This run uses the IHP SG13G2 PDK with a modified .lib file. The gates' delay, capacitance and power values were changed, so the results differ from those of the original IHP SG13G2. The other PDK files (.lef, .gds, wire RC) are unchanged.

==> config.mk <==
export PLATFORM = ihp-sg13g2
export DESIGN_NAME = mux_rr_sel_gen
export DESIGN_NICKNAME = d
export VERILOG_FILES = /design/src/rtl/mux_rr_sel_gen.sv
export SDC_FILE = /design/constraint.sdc
export NUM_CORES = 1
export LEC_CHECK = 0
export BUFFER_PORTS_ARGS = -buffer_cell sg13g2_buf_2
export CELL_PAD_IN_SITES_DETAIL_PLACEMENT = 1
export CELL_PAD_IN_SITES_GLOBAL_PLACEMENT = 1
export CORE_AREA = 18 18 81 84
export CTS_CLUSTER_SIZE = 7
export DETAILED_ROUTE_END_ITERATION = 8
export DIE_AREA = 0 0 99 102
export LIB_FILES = /design/modified/sg13g2_stdcell_typ_1p20V_25C.lib
export PLACE_DENSITY_LB_ADDON = 0.1
export SYNTH_ARGS = -nofsm -noshare
export SYNTH_HDL_FRONTEND = slang
export SYNTH_SLANG_ARGS = --single-unit
==> constraint.sdc <==
create_clock -name clk -period 1.9 [get_ports clk]
set_clock_uncertainty 0.2 [all_clocks]
set_input_delay 0.285 -clock clk [delete_from_list [all_inputs] [get_ports clk]]
set_output_delay 0.285 -clock clk [all_outputs]
set_load 0.01 [all_outputs]
==> src/rtl/mux_rr_sel_gen.sv <==
// Round-robin select generator for a downstream 4:1 mux: grants one of four
// requesters for a bounded dwell and drives registered Sel/Grant/Valid.
module mux_rr_sel_gen #(
   parameter int HOLD_CYCLES = 4
) (
   input  logic       clk,
   input  logic       rst_n,
   input  logic [3:0] Req,
   input  logic       Done,
   output logic [1:0] Sel,
   output logic [3:0] Grant,
   output logic       Valid
);

   localparam logic [7:0] CNT_LAST = 8'(HOLD_CYCLES - 1);

   typedef enum logic {
      IDLE,
      GRANT
   } state_t;

   state_t     state_reg, state_next;
   logic [1:0] last_reg, last_next;
   logic [1:0] sel_reg, sel_next;
   logic [7:0] cnt_reg, cnt_next;
   logic [3:0] grant_reg, grant_next;
   logic       valid_reg, valid_next;

   logic [1:0] cand_idx [4];
   logic [3:0] cand_hit;
   logic [1:0] pick;
   logic       any_req;
   logic       release_now;

   // Candidate k is Last+1+k mod 4; candidate 3 wraps back onto Last itself.
   generate
      for (genvar gi = 0; gi < 4; gi++) begin : g_cand
         assign cand_idx[gi] = last_reg + 2'(gi + 1);
         assign cand_hit[gi] = Req[cand_idx[gi]];
      end
   endgenerate

   always_comb begin
      pick = last_reg;
      for (int k = 3; k >= 0; k--) begin
         if (cand_hit[k]) begin
            pick = cand_idx[k];
         end
      end
   end

   assign any_req     = |Req;
   assign release_now = Done || !Req[sel_reg] || (cnt_reg == CNT_LAST);

   always_comb begin
      state_next = state_reg;
      last_next  = last_reg;
      sel_next   = sel_reg;
      cnt_next   = cnt_reg;
      grant_next = grant_reg;
      valid_next = valid_reg;
      case (state_reg)
         IDLE: begin
            if (any_req) begin
               state_next = GRANT;
               sel_next   = pick;
               last_next  = pick;
               grant_next = 4'b0001 << pick;
               valid_next = 1'b1;
               cnt_next   = 8'd0;
            end
         end
         GRANT: begin
            if (release_now) begin
               if (any_req) begin
                  // Handoff on the same edge: no idle bubble between owners.
                  sel_next   = pick;
                  last_next  = pick;
                  grant_next = 4'b0001 << pick;
                  cnt_next   = 8'd0;
               end else begin
                  // Sel keeps its value so the mux output stays stable.
                  state_next = IDLE;
                  grant_next = 4'b0000;
                  valid_next = 1'b0;
                  cnt_next   = 8'd0;
               end
            end else begin
               cnt_next = cnt_reg + 8'd1;
            end
         end
         default: begin
            state_next = IDLE;
            grant_next = 4'b0000;
            valid_next = 1'b0;
         end
      endcase
   end

   always_ff @(posedge clk or negedge rst_n) begin
      if (!rst_n) begin
         state_reg <= IDLE;
         last_reg  <= 2'b11;
         sel_reg   <= 2'b00;
         cnt_reg   <= 8'd0;
         grant_reg <= 4'b0000;
         valid_reg <= 1'b0;
      end else begin
         state_reg <= state_next;
         last_reg  <= last_next;
         sel_reg   <= sel_next;
         cnt_reg   <= cnt_next;
         grant_reg <= grant_next;
         valid_reg <= valid_next;
      end
   end

   assign Sel   = sel_reg;
   assign Grant = grant_reg;
   assign Valid = valid_reg;

endmodule

==> ihp-sg13g2_excerpts/config.mk <==
# Some lines of ihp-sg13g2/config.mk
# The design's config.mk overrides what is set with ?=.
export DONT_USE_CELLS += \
sg13g2_lgcp_1 \
sg13g2_sighold \
sg13g2_slgcp_1 \
sg13g2_dfrbp_2
export IO_PLACER_V ?= Metal2
export IO_PLACER_H ?= Metal3
export MIN_ROUTING_LAYER    ?= Metal2
export MAX_ROUTING_LAYER    ?= Metal5
==> ihp-sg13g2_excerpts/tech.lef <==
# Some lines of ihp-sg13g2/lef/sg13g2_tech.lef
LAYER Metal1
  TYPE ROUTING ;
  DIRECTION HORIZONTAL ;
  PITCH 0.42 ;
  WIDTH 0.16 ;
END Metal1
LAYER Metal2
  TYPE ROUTING ;
  DIRECTION VERTICAL ;
  PITCH 0.48 ;
  WIDTH 0.20 ;
END Metal2
LAYER Metal3
  TYPE ROUTING ;
  DIRECTION HORIZONTAL ;
  PITCH 0.42 ;
  WIDTH 0.20 ;
END Metal3
LAYER Metal4
  TYPE ROUTING ;
  DIRECTION VERTICAL ;
  PITCH 0.48 ;
  WIDTH 0.20 ;
END Metal4
LAYER Metal5
  TYPE ROUTING ;
  DIRECTION HORIZONTAL ;
  PITCH 0.42 ;
  WIDTH 0.20 ;
END Metal5
# Some lines of ihp-sg13g2/lef/sg13g2_stdcell.lef
SITE CoreSite
  CLASS CORE ;
  SIZE 0.48 BY 3.78 ;
END CoreSite
==> ihp-sg13g2_excerpts/setRC.tcl <==
# Some lines of ihp-sg13g2/setRC.tcl
# Resistance in kohm and capacitance in pF, per um of wire. Final timing uses extracted values instead.
set_layer_rc -layer Metal2 -resistance 2.53519E-03 -capacitance 1.69121E-04
set_layer_rc -layer Metal3 -resistance 1.54329E-03 -capacitance 1.82832E-04
set_layer_rc -layer Metal4 -resistance 6.31424E-04 -capacitance 1.66454E-04
set_layer_rc -layer Metal5 -resistance 6.84051E-04 -capacitance 8.57431E-05
set_wire_rc -signal -resistance 2.07259E-03 -capacitance 1.73072E-04
set_wire_rc -clock -resistance 2.48603E-03 -capacitance 1.44812E-04
==> ihp-sg13g2_excerpts/modified/cells.lib <==
/* Modified .lib (not the original IHP SG13G2 values) */
/* Excerpt of the modified library that the flow read. It holds, for a selection of cell families,
   the type with the most instances after synthesis of run 1. It also covers part of the worst setup
   path after synthesis of run 1. Delay tables are given for some arcs of that path, cut to the rows
   and columns near its slews and loads. Of an arc's conditions, only those that set its delay on
   the path are kept. Further tables are examples, with their first few index points only.
   Everything else is left out. */
/* /design/modified/sg13g2_stdcell_typ_1p20V_25C.lib (modified) */
library (sg13g2_stdcell_typ_1p20V_25C) {
  delay_model : table_lookup;
  capacitive_load_unit (1,pf);
  leakage_power_unit : "1pW";
  time_unit : "1ns";
  voltage_unit : "1V";
  nom_voltage : 1.2;
  power_lut_template (POWER_7x7ds1) {
    variable_1 : input_transition_time;
    variable_2 : total_output_net_capacitance;
  }
  lu_table_template (TIMING_DELAY_7x7ds1) {
    variable_1 : input_net_transition;
    variable_2 : total_output_net_capacitance;
  }
  power_lut_template (passive_POWER_7x1ds1) {
    variable_1 : input_transition_time;
  }
  cell (sg13g2_a21oi_1) {
    area : 9.072;
    cell_leakage_power : 107.608;
    pin (Y) {
      direction : "output";
      function : "!((A1*A2)+B1)";
      timing () {
        related_pin : "A1";
        timing_sense : negative_unate;
        timing_type : combinational;
        cell_rise (TIMING_DELAY_7x7ds1) {
          index_1 ("0.0186, 0.0966, 0.174");
          index_2 ("0.001, 0.0234, 0.039");
          values ( \
            "0.0722417, 0.275203, 0.413853", \
            "0.111878, 0.325189, 0.464493", \
            "0.133574, 0.367216, 0.508292" \
          );
        }
      }
    }
    pin (A1) {
      direction : "input";
      capacitance : 0.00373726;
    }
    pin (A2) {
      direction : "input";
      capacitance : 0.00378137;
    }
    pin (B1) {
      direction : "input";
      capacitance : 0.00356908;
    }
  }
  cell (sg13g2_and2_1) {
    area : 9.072;
    cell_leakage_power : 147.243;
    pin (X) {
      direction : "output";
      function : "(A*B)";
      timing () {
        related_pin : "A";
        timing_sense : positive_unate;
        timing_type : combinational;
        cell_rise (TIMING_DELAY_7x7ds1) {
          index_1 ("0.0186, 0.0966");
          index_2 ("0.001, 0.0234, 0.039");
          values ( \
            "0.0682864, 0.139134, 0.184149", \
            "0.101442, 0.173292, 0.218228" \
          );
        }
      }
    }
    pin (A) {
      direction : "input";
      capacitance : 0.00236458;
    }
    pin (B) {
      direction : "input";
      capacitance : 0.00235859;
    }
  }
  cell (sg13g2_buf_1) {
    area : 7.2576;
    cell_leakage_power : 90.4599;
    pin (X) {
      direction : "output";
      function : "A";
      timing () {
        related_pin : "A";
        timing_sense : positive_unate;
        timing_type : combinational;
        cell_rise (TIMING_DELAY_7x7ds1) {
          index_1 ("0.0186, 0.0966");
          index_2 ("0.001, 0.0234, 0.039");
          values ( \
            "0.0596411, 0.138378, 0.190669", \
            "0.0995692, 0.179074, 0.23145" \
          );
        }
      }
    }
    pin (A) {
      direction : "input";
      capacitance : 0.00203705;
    }
  }
  cell (sg13g2_dfrbpq_1) {
    area : 48.9888;
    cell_leakage_power : 479.885;
    pin (Q) {
      direction : "output";
      function : "IQ";
      timing () {
        related_pin : "CLK";
        timing_sense : non_unate;
        timing_type : rising_edge;
        cell_fall (TIMING_DELAY_7x7ds1) {
          index_1 ("0.0186, 0.0966, 0.174");
          index_2 ("0.001, 0.0234, 0.039");
          values ( \
            "0.175885, 0.238395, 0.277853", \
            "0.218759, 0.281412, 0.321027", \
            "0.247582, 0.310202, 0.349774" \
          );
        }
      }
    }
    pin (CLK) {
      direction : "input";
      capacitance : 0.00232653;
      internal_power () {
        rise_power (passive_POWER_7x1ds1) {
          index_1 ("0.0186, 0.0966, 0.174");
          values ( \
            "0.0153551, 0.0148181, 0.0148548" \
          );
        }
      }
    }
    pin (D) {
      direction : "input";
      capacitance : 0.00119248;
    }
    pin (RESET_B) {
      direction : "input";
      capacitance : 0.00427279;
    }
    ff (IQ,IQN) {
      clear : "RESET_B'";
      clocked_on : "CLK";
      next_state : "D";
    }
  }
  cell (sg13g2_inv_1) {
    area : 5.4432;
    cell_leakage_power : 51.0326;
    pin (Y) {
      direction : "output";
      function : "!(A)";
      timing () {
        related_pin : "A";
        timing_sense : negative_unate;
        timing_type : combinational;
        cell_rise (TIMING_DELAY_7x7ds1) {
          index_1 ("0.0186, 0.0966, 0.174");
          index_2 ("0.001, 0.0234");
          values ( \
            "0.0263228, 0.108668", \
            "0.0509868, 0.163045", \
            "0.0633079, 0.206118" \
          );
        }
      }
    }
    pin (A) {
      direction : "input";
      capacitance : 0.00278143;
    }
  }
  cell (sg13g2_mux2_1) {
    area : 18.144;
    cell_leakage_power : 280.826;
    pin (X) {
      direction : "output";
      function : "(!S*A0)+(S*A1)";
      timing () {
        related_pin : "S";
        timing_sense : negative_unate;
        timing_type : combinational;
        when : "(A0 * !A1)";
        cell_fall (TIMING_DELAY_7x7ds1) {
          index_1 ("0.0966, 0.174, 0.3294");
          index_2 ("0.001, 0.0234");
          values ( \
            "0.194351, 0.268937", \
            "0.218391, 0.292843", \
            "0.252874, 0.327432" \
          );
        }
      }
      internal_power () {
        related_pin : "S";
        rise_power (POWER_7x7ds1) {
          index_1 ("0.0186, 0.0966");
          index_2 ("0.001, 0.0234, 0.039");
          values ( \
            "0.0138875, 0.0144698, 0.0145119", \
            "0.0137477, 0.0143005, 0.0143898" \
          );
        }
      }
    }
    pin (A0) {
      direction : "input";
      capacitance : 0.00325324;
    }
    pin (A1) {
      direction : "input";
      capacitance : 0.00337499;
    }
    pin (S) {
      direction : "input";
      capacitance : 0.00590886;
    }
  }
  cell (sg13g2_mux4_1) {
    area : 38.1024;
    pin (X) {
      direction : "output";
      function : "(A0*(!S0*!S1))+(A1*(S0*!S1))+(A2*(!S0*S1))+(A3*(S0*S1))";
      timing () {
        related_pin : "S0";
        timing_sense : negative_unate;
        timing_type : combinational;
        when : "(A2 * !A3 * S1)";
        cell_rise (TIMING_DELAY_7x7ds1) {
          index_1 ("0.0186, 0.0966");
          index_2 ("0.001, 0.0234, 0.039");
          values ( \
            "0.19863, 0.289734, 0.340707", \
            "0.24078, 0.332253, 0.382938" \
          );
        }
      }
    }
    pin (A0) {
      direction : "input";
      capacitance : 0.00325541;
    }
    pin (A1) {
      direction : "input";
      capacitance : 0.0032289;
    }
    pin (A2) {
      direction : "input";
      capacitance : 0.00325383;
    }
    pin (A3) {
      direction : "input";
      capacitance : 0.00332609;
    }
    pin (S0) {
      direction : "input";
      capacitance : 0.00965107;
    }
    pin (S1) {
      direction : "input";
      capacitance : 0.00587112;
    }
  }
  cell (sg13g2_nand2_2) {
    area : 10.8864;
    pin (Y) {
      direction : "output";
      function : "!(A*B)";
      timing () {
        related_pin : "B";
        timing_sense : negative_unate;
        timing_type : combinational;
        cell_rise (TIMING_DELAY_7x7ds1) {
          index_1 ("0.3294, 0.6408");
          index_2 ("0.001, 0.0468, 0.078");
          values ( \
            "0.101735, 0.291226, 0.37225", \
            "0.127197, 0.394584, 0.503474" \
          );
        }
      }
    }
    pin (A) {
      direction : "input";
      capacitance : 0.00603895;
    }
    pin (B) {
      direction : "input";
      capacitance : 0.00617018;
    }
  }
  cell (sg13g2_nand4_1) {
    area : 10.8864;
    cell_leakage_power : 69.5946;
    pin (Y) {
      direction : "output";
      function : "!(A*B*C*D)";
      timing () {
        related_pin : "D";
        timing_sense : negative_unate;
        timing_type : combinational;
        cell_fall (TIMING_DELAY_7x7ds1) {
          index_1 ("0.0186, 0.0966, 0.174");
          index_2 ("0.001, 0.0234");
          values ( \
            "0.108673, 0.341766", \
            "0.14252, 0.37988", \
            "0.165715, 0.410601" \
          );
        }
      }
    }
    pin (A) {
      direction : "input";
      capacitance : 0.00310071;
    }
    pin (B) {
      direction : "input";
      capacitance : 0.00325117;
    }
    pin (C) {
      direction : "input";
      capacitance : 0.0032714;
    }
    pin (D) {
      direction : "input";
      capacitance : 0.00323929;
    }
  }
  cell (sg13g2_nor2_1) {
    area : 7.2576;
    cell_leakage_power : 87.8989;
    pin (Y) {
      direction : "output";
      function : "!(A+B)";
      timing () {
        related_pin : "A";
        timing_sense : negative_unate;
        timing_type : combinational;
        cell_rise (TIMING_DELAY_7x7ds1) {
          index_1 ("0.0186, 0.0966");
          index_2 ("0.001, 0.0234, 0.039");
          values ( \
            "0.0482401, 0.198855, 0.3021", \
            "0.0754522, 0.234646, 0.338239" \
          );
        }
      }
      internal_power () {
        related_pin : "B";
        rise_power (POWER_7x7ds1) {
          index_1 ("0.0186, 0.0966");
          index_2 ("0.001, 0.0234, 0.039");
          values ( \
            "0.00326349, 0.00387389, 0.00387755", \
            "0.00314161, 0.00350383, 0.00355572" \
          );
        }
      }
    }
    pin (A) {
      direction : "input";
      capacitance : 0.00282783;
    }
    pin (B) {
      direction : "input";
      capacitance : 0.00271473;
    }
  }
  cell (sg13g2_o21ai_1) {
    area : 9.072;
    cell_leakage_power : 168.431;
    pin (Y) {
      direction : "output";
      function : "!((A1+A2)*B1)";
      timing () {
        related_pin : "A1";
        timing_sense : negative_unate;
        timing_type : combinational;
        cell_rise (TIMING_DELAY_7x7ds1) {
          index_1 ("0.0186, 0.0966");
          index_2 ("0.001, 0.0234, 0.039");
          values ( \
            "0.0808782, 0.270589, 0.400491", \
            "0.115371, 0.309799, 0.440043" \
          );
        }
      }
    }
    pin (A1) {
      direction : "input";
      capacitance : 0.00276467;
    }
    pin (A2) {
      direction : "input";
      capacitance : 0.00273929;
    }
    pin (B1) {
      direction : "input";
      capacitance : 0.0026319;
    }
  }
  cell (sg13g2_or4_1) {
    area : 14.5152;
    cell_leakage_power : 155.136;
    pin (X) {
      direction : "output";
      function : "(A+B+C+D)";
      timing () {
        related_pin : "A";
        timing_sense : positive_unate;
        timing_type : combinational;
        cell_rise (TIMING_DELAY_7x7ds1) {
          index_1 ("0.0186, 0.0966");
          index_2 ("0.001, 0.0234, 0.039");
          values ( \
            "0.0898415, 0.182464, 0.24123", \
            "0.147138, 0.239557, 0.298343" \
          );
        }
      }
    }
    pin (A) {
      direction : "input";
      capacitance : 0.00219967;
    }
    pin (B) {
      direction : "input";
      capacitance : 0.00212258;
    }
    pin (C) {
      direction : "input";
      capacitance : 0.00209473;
    }
    pin (D) {
      direction : "input";
      capacitance : 0.00202495;
    }
  }
  cell (sg13g2_xnor2_1) {
    area : 14.5152;
    cell_leakage_power : 241.511;
    pin (Y) {
      direction : "output";
      function : "!(A^B)";
      timing () {
        related_pin : "A";
        timing_sense : non_unate;
        timing_type : combinational;
        cell_rise (TIMING_DELAY_7x7ds1) {
          index_1 ("0.0186, 0.0966");
          index_2 ("0.001, 0.0234, 0.039");
          values ( \
            "0.0712589, 0.244204, 0.362015", \
            "0.107339, 0.286344, 0.404631" \
          );
        }
      }
    }
    pin (A) {
      direction : "input";
      capacitance : 0.00556557;
    }
    pin (B) {
      direction : "input";
      capacitance : 0.00503743;
    }
  }
}
(results with the modified .lib)
**Yosys cells after proc, flatten, opt, wreduce, memory -nomap -nowiden**

Cells that the tools add are included.

- Bits in registers: 18
- Bits of input ports: 7
- Output and inout bits: 7
- Word-level logic and storage cells: 57

- Add/sub/neg operators: 4
- $lt $le $gt $ge: 4
- Equality and inequality tests: 4
- Shift-type cells: 1
- Multiplexer cells: 31
- Bitwise operators: 1
- Reductions and logical operators: 6

Operators by type and width:

| kind | count |
|---|---|
| 2-to-1 mux 8 bit | 2 |
| case mux 8 bit (2 select lines) | 1 |
| 2-to-1 mux 2 bit | 7 |
| less-than comparator 2 x 3 -> 1 bit (second input constant) | 4 |
| 2-to-1 mux 4 bit | 3 |
| 2-to-1 mux 1 bit | 9 |
| adder 8 x 1 -> 8 bit (second input constant) | 1 |
| binary-select mux 1 bit (select 2 bit) | 4 |
| == test 8 x 2 -> 1 bit (second input constant) | 1 |
| case mux 2 bit (2 select lines) | 2 |
| case mux 4 bit (2 select lines) | 1 |
| adder 2 bit (second input constant) | 2 |
| != test 2 bit (second input constant) | 2 |
| case mux 1 bit (2 select lines) | 2 |
| OR reduction 4 bit | 1 |
| left shift 1 x 2 -> 4 bit (first input constant) | 1 |
| AND reduction 3 bit | 1 |
| adder 2 x 1 -> 2 bit (second input constant) | 1 |
| logical OR 1 bit | 2 |
| != test 2 x 1 -> 1 bit (second input constant) | 1 |
| AND reduction 2 bit | 1 |
| logical NOT 1 bit | 1 |
| inverter 1 bit | 1 |

**Longest topological paths before layout**

Gate-level depths: netlist of run 1.

- Depth in word-level cells: 10
- Mapped depth: 6
- Depth with buffers taken out: 5

**Worst setup path before layout of run 1**

Ideal clock, no wire load.

- Kind: reg-to-reg
- Start point: reg sel_reg[1] (netlist: Sel[1])
- End point: reg last_reg[1]
- Setup time: 141 ps
- Data arrival time: 1199 ps
- Required time: 1559 ps
- Path slack: 360 ps
- Cell stages (with the launch flop): 5
- Buffers on the path: 0
- Period minus slack after synthesis: 1540 ps
- Path through: dfrbpq_1 > mux4_1 > nand4_1 > nand2_2 > mux2_1

- Word-level cells in the longest chain between the ends: 6

RTL lines:

| item | RTL line | text |
|---|---|---|
| start, declared | 24 | `logic [1:0] sel_reg, sel_next;` |
| start signal, assigned | 111 | `sel_reg <= sel_next;` |
| binary-select mux 1 bit (select 2 bit) | 53 | `assign release_now = Done \|\| !Req[sel_reg] \|\| (cnt_reg == CNT_LAST);` |
| 2-to-1 mux 1 bit (implied by the code) | 53 |  |
| logical NOT 1 bit | 53 |  |
| logical OR 1 bit (2 in series) | 53 |  |
| != test 2 x 1 -> 1 bit (no source line) | n/a |  |
| end signal, assigned | 110 | `last_reg <= last_next;` |
| end, declared | 23 | `logic [1:0] last_reg, last_next;` |

No other way between the ends. The select of a mux whose other input is x is not followed.
A chain may end at the register's enable or synchronous reset.

**Worst setup path after layout of run 1**

- Start point: reg cnt_reg[3]
- End point: reg cnt_reg[1]

- Word-level cells in the longest chain between the ends: 4

RTL lines:

| item | RTL line | text |
|---|---|---|
| start, declared | 25 | `logic [7:0] cnt_reg, cnt_next;` |
| start signal, assigned | 112 | `cnt_reg <= cnt_next;` |
| == test 8 x 2 -> 1 bit | 53 |  |
| logical OR 1 bit | 53 |  |
| 2-to-1 mux 8 bit | 74 | `if (release_now) begin` |
| case mux 8 bit (2 select lines) | 62 | `case (state_reg)` |

No other way between the ends.

**Cells and area after synthesis of run 1, for the excerpt's cell types**

Cells by type:

| cell type | count | area (um^2) |
|---|---|---|
| dfrbpq_1 | 18 | 881.8 |
| nor2_1 | 14 | 101.6 |
| inv_1 | 9 | 49.0 |
| o21ai_1 | 7 | 63.5 |
| xnor2_1 | 6 | 87.1 |
| nand4_1 | 6 | 65.3 |
| mux2_1 | 5 | 90.7 |
| and2_1 | 4 | 36.3 |
| a21oi_1 | 3 | 27.2 |
| buf_1 | 2 | 14.5 |
| mux4_1 | 1 | 38.1 |
| or4_1 | 1 | 14.5 |
| nand2_2 | 1 | 10.9 |
| other types (11) | 21 | 205.0 |
| all cells | 98 | 1685.6 |

**Worst setup path after synthesis of run 1, arc by arc**

Ideal clock, no wire load.

- Kind: reg-to-reg
- Launch clock arrival: 0.0000 ns

Arcs:

| cell type | timing arc | transitions | input slew (ns) | fanout | load (pF) | cell delay (ns) |
|---|---|---|---|---|---|---|
| dfrbpq_1 | CLK -> Q | rise -> fall | 0.0000 | 3 | 0.0211 | 0.2218 |
| mux4_1 | S0 -> X | fall -> rise | 0.0823 | 1 | 0.0034 | 0.2427 |
| nand4_1 | D -> Y | rise -> fall | 0.0427 | 6 | 0.0206 | 0.3240 |
| nand2_2 | B -> Y | fall -> rise | 0.3356 | 4 | 0.0238 | 0.1976 |
| mux2_1 | S -> X | rise -> fall | 0.1547 | 1 | 0.0012 | 0.2131 |

- Data arrival time: 1.1992 ns
- Required time: 1.5590 ns
- Path slack: 0.3598 ns

(results with the modified .lib)
==> reports/metrics.csv, run 1 <==
metric,value,unit
status,finished clean,
grt_max_degree,9,
r2r_slack,0.19,ns
clockRootBuffer,buf_2,
grt_use_total,4.46,%
yosysWarnings,1,
final_hold_viol_count,0,
n_antenna_cell,0,
worstPathMaxFanout,6,
ir_drop,0.00355,V
ys_ff_latch,18,
fmax,584,MHz
hp-class,input port to async pin,
worstPathArrival,1.61,ns
place_hpwl,2.20,mm
setup_viol,0,
drt-total-wl,2.78,mm
grt_pass1_vias,779,
avgRoutedWirePerCell,22.9,µm
routabilityCongestion,0.465,
largest_reg_flops,8,
drv_fanout,0,
portBuffers,13,
grt-ovfl-total,0,
die-area,10100,µm²
rows,17,
power_density,789,nW/µm²
tns,0,ns
layout_min_cycle_time,1.71,ns
dpl_worst_slack,0.175,ns
drtIter0Drc,24,
clkSinkCount,18,
cts_resized,0,
maxCapViolCount,0,
insertion_delay,0.23,ns
final_layout_size_suffix_gt1_share,17.4,%
initial_utilization,42.0,%
required,1.80,ns
first_pass_iters,4,
dp_cells,114,
post-cts-setup-buffers,0,
cts_tree,built,
cp-end-kind,flip-flop,
tap_cells,0,
fp.dieH,102,µm
slew_viol_final,0,
synth.distinct_cells,24,
period_share,90.1,%
avgSynthCellArea,17.2,µm²
pin_count,14,
cp_top_family,simple AND/OR/NAND/NOR gates,
cp_slowest_cell,nor2b_1,
fin_cells,121,
ys_seq_area_share,52.3,%
path_cells,nor4_1 > nand3_1 > nand4_1 > nor2b_1 > buf_1 > nor2_1,
routed_via_density,5.83,
synth-main-ff-cell,dfrbpq_1,
cts_buffer_depth,2,
core_region_area,4010,µm²
worst_pin_slew,0.337,ns
grt_pass1_wl,4.75,mm
path_class,flip-flop to flip-flop,
relSlewSlack,86.6,%
syn_area,1690,µm²
synthesis.nets,105,
hold_buffers,0,
path_clk_slew,0.06,ns
die_x,99,µm
cts_htree_levels,2,
numCtsBuffers,5,
cp_num_buf_inv,1,
dr_total_vias,705,
synth_cells,98,
drtAntennaViolNets,0,
setup_ws,0.188,ns
drcViolationCount,0,
critical-path-max-stage-delay,0.32,ns
grt_setup_unrepaired,no,
p_total,1.48,mW
area.growth.synth_to_final,11.5,%
grt_antenna_before_repair,0,
num-nets-final,128,
p_leak,139,nW
crit_path_start_kind,flip-flop,
synthesized netlist by cell type (all sizes together), types with 2 or more instances:
library cell | number | area share, %
dfrbpq | 18 | 52
nor2 | 14 | 6.0
inv | 9 | 2.9
o21ai | 7 | 3.8
nand4 | 6 | 3.9
xnor2 | 6 | 5.2
mux2 | 5 | 5.4
nand2 | 5 | 2.4
nor3 | 5 | 2.7
and2 | 4 | 2.2
buf | 4 | 2.3
a21oi | 3 | 1.6
nand3 | 3 | 1.6
xor2 | 2 | 1.7
per-layer routing:
metal,vias up,wire (µm),GRT usage [%]
Metal1,389,-,-
Metal2,306,1590,11.5
Metal3,10,1150,6.69
Metal4,0,41,0.188
Metal5,-,0,0
area by class of cell:
| class | instances | area [µm²] |
|---|---|---|
| inverters | 9 | 49.0 |
| fillers | 283 | 2130 |
| clock buffers | 7 | 63.5 |
| flip-flops and latches | 18 | 882 |
| repair buffers | 20 | 169 |
| multi-input cells | 67 | 717 |
layout by cell type, fill, tap and decap left out, types with 2 or more instances in the layout:
cell type  count
buf_2         20
dfrbpq_1      18
nor2_1        14
inv_1          9
o21ai_1        7
buf_1          7
nand4_1        6
xnor2_1        6
nor3_1         5
mux2_1         5
and2_1         4
nand2_1        4
nand3_1        3
a21oi_1        3
xor2_1         2
metrics by stage:
step	utilization, %	cell area [µm²]	hold WS [ns]
floorplan	-	1690	0.155
global placement	45.3	1820	0.141
detailed placement	45.3	1820	0.148
CTS	46.9	1880	0.0744
global route	46.9	1880	0.0540
finish	46.9	1880	0.0831
power breakdown:
part           internal (mW)  switching [mW]  total, mW
clock network          0.118          0.0745      0.192
logic                  0.227           0.133      0.360
registers              0.878          0.0535      0.932
final timing paths:
path | startpoint | endpoint | cells past startpoint
max in group asynchronous | rst_n | cnt_reg[1] | 2
hold / removal | rst_n | cnt_reg[2] | 1
hold reg to reg | Grant[0] | Grant[0] | 2
setup / recovery | cnt_reg[3] | cnt_reg[1] | 6
setup reg to reg | cnt_reg[3] | cnt_reg[1] | 6
min in group clk | Grant[0] | Grant[0] | 2
logic make-up (layout without fill, tap and decap cells):
kind of cell	count (synthesis)	count (layout)	share of synthesized area (%)
flip-flops	18	18	52.3
AND/OR/NAND/NOR	43	43	22.6
XOR/XNOR	8	8	6.89
buffers and inverters	13	36	5.17
multiplexers	6	6	7.64
AO/OA/AOI/OAI	10	10	5.38
worst reg2reg max path: cells and delay by family, from the launching register on:
kind | cells | stage delay [ns]
and+or+nand+nor | 5 | 0.92
DFF | 1 | 0.26
buffers and inverters | 1 | 0.21
Note: power is estimated with default switching activity, not from simulation.
==> inputs of run 2 (changes only) <==
--- a/config.mk
+++ b/config.mk
@@ -5,13 +5,14 @@
 export SDC_FILE = /design/constraint.sdc
 export NUM_CORES = 1
 export LEC_CHECK = 0
+export ABC_AREA = 1
 export BUFFER_PORTS_ARGS = -buffer_cell sg13g2_buf_2
 export CELL_PAD_IN_SITES_DETAIL_PLACEMENT = 1
 export CELL_PAD_IN_SITES_GLOBAL_PLACEMENT = 1
-export CORE_AREA = 18 18 81 84
+export CORE_AREA = 18 18 86 89
 export CTS_CLUSTER_SIZE = 7
 export DETAILED_ROUTE_END_ITERATION = 8
-export DIE_AREA = 0 0 99 102
+export DIE_AREA = 0 0 104 107
 export LIB_FILES = /design/modified/sg13g2_stdcell_typ_1p20V_25C.lib
 export PLACE_DENSITY_LB_ADDON = 0.1
 export SYNTH_ARGS = -nofsm -noshare
(results with the modified .lib)
==> reports/metrics.csv, run 2 <==
metric,value,unit
avgSynthCellArea,13.5,µm²
setup_ws,0.216,ns
drv_fanout,0,
synth-xor-area-share,0.740,%
synthMuxAreaShare,0,%
cts_htree_levels,2,
hp-class,input port to async pin,
fp.dieH,107,µm
worstPathMaxFanout,8,
yosys.area_share.simple,43.0,%
grt-ovfl-total,0,
maxCapViolCount,0,
fmax,594,MHz
whs,0.109,ns
syn_area,1960,µm²
p_leak,151,nW
post-cts-setup-buffers,0,
grt_setup_unrepaired,no,
clockRootBuffer,buf_2,
grt_pass1_wl,6.06,mm
place_hpwl,2.87,mm
cts_tree,built,
avgRoutedWirePerCell,21.3,µm
first_pass_iters,4,
worstPathArrival,1.57,ns
yosysWarnings,1,
setup_viol,0,
tap_cells,0,
grt_max_degree,9,
layout_min_cycle_time,1.68,ns
dpl_worst_slack,0.162,ns
synth.distinct_cells,22,
rr_endpoint,Grant[1],
grt_antenna_before_repair,0,
initial_utilization,42.6,%
drtAntennaViolNets,0,
status,finished clean,
period_share,88.6,%
n_antenna_cell,0,
insertion_delay,0.23,ns
drtIter0Drc,62,
fin_cells,168,
yosysMostFrequentCell,nor2_1,
grt_use_total,5.17,%
tns,0,ns
num-nets-final,175,
final_hold_viol_count,0,
dp_cells,161,
worst_r2r_path_depth,10,
crit_path_start_kind,flip-flop,
die-area,11100,µm²
drt-total-wl,3.57,mm
numCtsBuffers,5,
ys_seq_area_share,45.0,%
cts_resized,0,
relSlewSlack,89.6,%
area.growth.synth_to_final,9.53,%
cts_buffer_depth,2,
r2r_slack,0.22,ns
synth_top_area_share,45.0,%
r2r-start,last_reg[0],
synth_cells,145,
synth-main-ff-cell,dfrbpq_1,
cp-end-kind,flip-flop,
required,1.79,ns
path_class,flip-flop to flip-flop,
synth.largest_area_cell,dfrbpq_1,
layout_common_cells,"nor2_1, nand2_1, buf_2, dfrbpq_1",
ys_ff_latch,18,
synthesis.nets,152,
yosys-top-cells-area,"dfrbpq_1, nor2_1, nand2_1",
worst_pin_slew,0.262,ns
path_clk_slew,0.06,ns
power_density,835,nW/µm²
core_region_area,4600,µm²
ir_drop,0.00388,V
clkSinkCount,18,
final_layout_size_suffix_gt1_share,22.6,%
portBuffers,13,
mostFrequentLayoutCell,nor2_1,
grt_pass1_vias,1010,
routed_via_density,5.59,
pin_count,14,
die_x,104,µm
drcViolationCount,0,
slew_viol_final,0,
hold_buffers,0,
synth-compound-area-share,4.35,%
rows,18,
dr_total_vias,939,
synth_top_cells_by_count,"nor2_1, nand2_1, dfrbpq_1",
synth_comb_area_leader,simple AND/OR/NAND/NOR gates,
routabilityCongestion,0.449,
largest_reg_flops,8,
## run 2: per-stage QoR
| step | utilization (%) | area (µm²) | total power, mW |
|---|---|---|---|
| 6_report | 46.7 | 2150 | 1.79 |
| 5_1_grt | 46.7 | 2150 | 1.91 |
| 4_1_cts | 46.7 | 2150 | 1.81 |
| 3_5_place_dp | 45.3 | 2080 | 1.62 |
| 3_3_place_gp | 45.3 | 2080 | 1.60 |
| 2_1_floorplan | - | 1960 | 1.46 |
## run 2: worst max-delay path by stage
stage | endpoint | slack [ns] | cells past startpoint | start
after detailed placement | Grant[1] | 0.16 | 9 | Req[1]
after global placement | Grant[3] | 0.19 | 9 | Req[1]
after CTS | Grant[1] | 0.21 | 10 | last_reg[0]
after global routing | Grant[3] | 0.08 | 10 | last_reg[0]
final | Grant[1] | 0.22 | 10 | last_reg[0]
after floorplan | Grant[2] | 0.49 | 8 | Req[1]
## run 2: layout make-up
class                      instances  area [µm²]
fill                             354        2460
sequential                        18         882
multi-input combinational        110         943
timing repair buffer              17         147
clock buffer                       7        63.5
inverter                          16         112
## run 2: critical path, cell delays in order, from the launching register on
cell,delay [ns]
dfrbpq_1,0.38
nand2_1,0.16
nand2_1,0.13
nand2_1,0.11
nand2_1,0.08
nor2_2,0.06
nor2b_2,0.07
nor2b_1,0.06
nor2_2,0.10
nand3_1,0.13
nand2_1,0.08
## run 2: power by group
group	internal, mW	total [mW]	switching [mW]
Combinational	0.333	0.637	0.304
Clock	0.118	0.196	0.0779
Sequential	0.902	0.961	0.0593
Total	1.35	1.79	0.441
## run 2: per-layer routing
metal   vias up  GRT usage (%)  wire length, µm
Metal5        -              0                0
Metal3        9           6.96             1280
Metal4        0              0               42
Metal2      417           15.0             2250
Metal1      513              -                -
## run 2: logic make-up (layout without fill, tap and decap cells)
group | after synthesis | in the layout
buffers and inverters | 17 | 40
DFF | 18 | 18
AOI/OAI and AO/OA | 9 | 9
xor gates and xnor gates | 1 | 1
and+or+nand+nor | 100 | 100
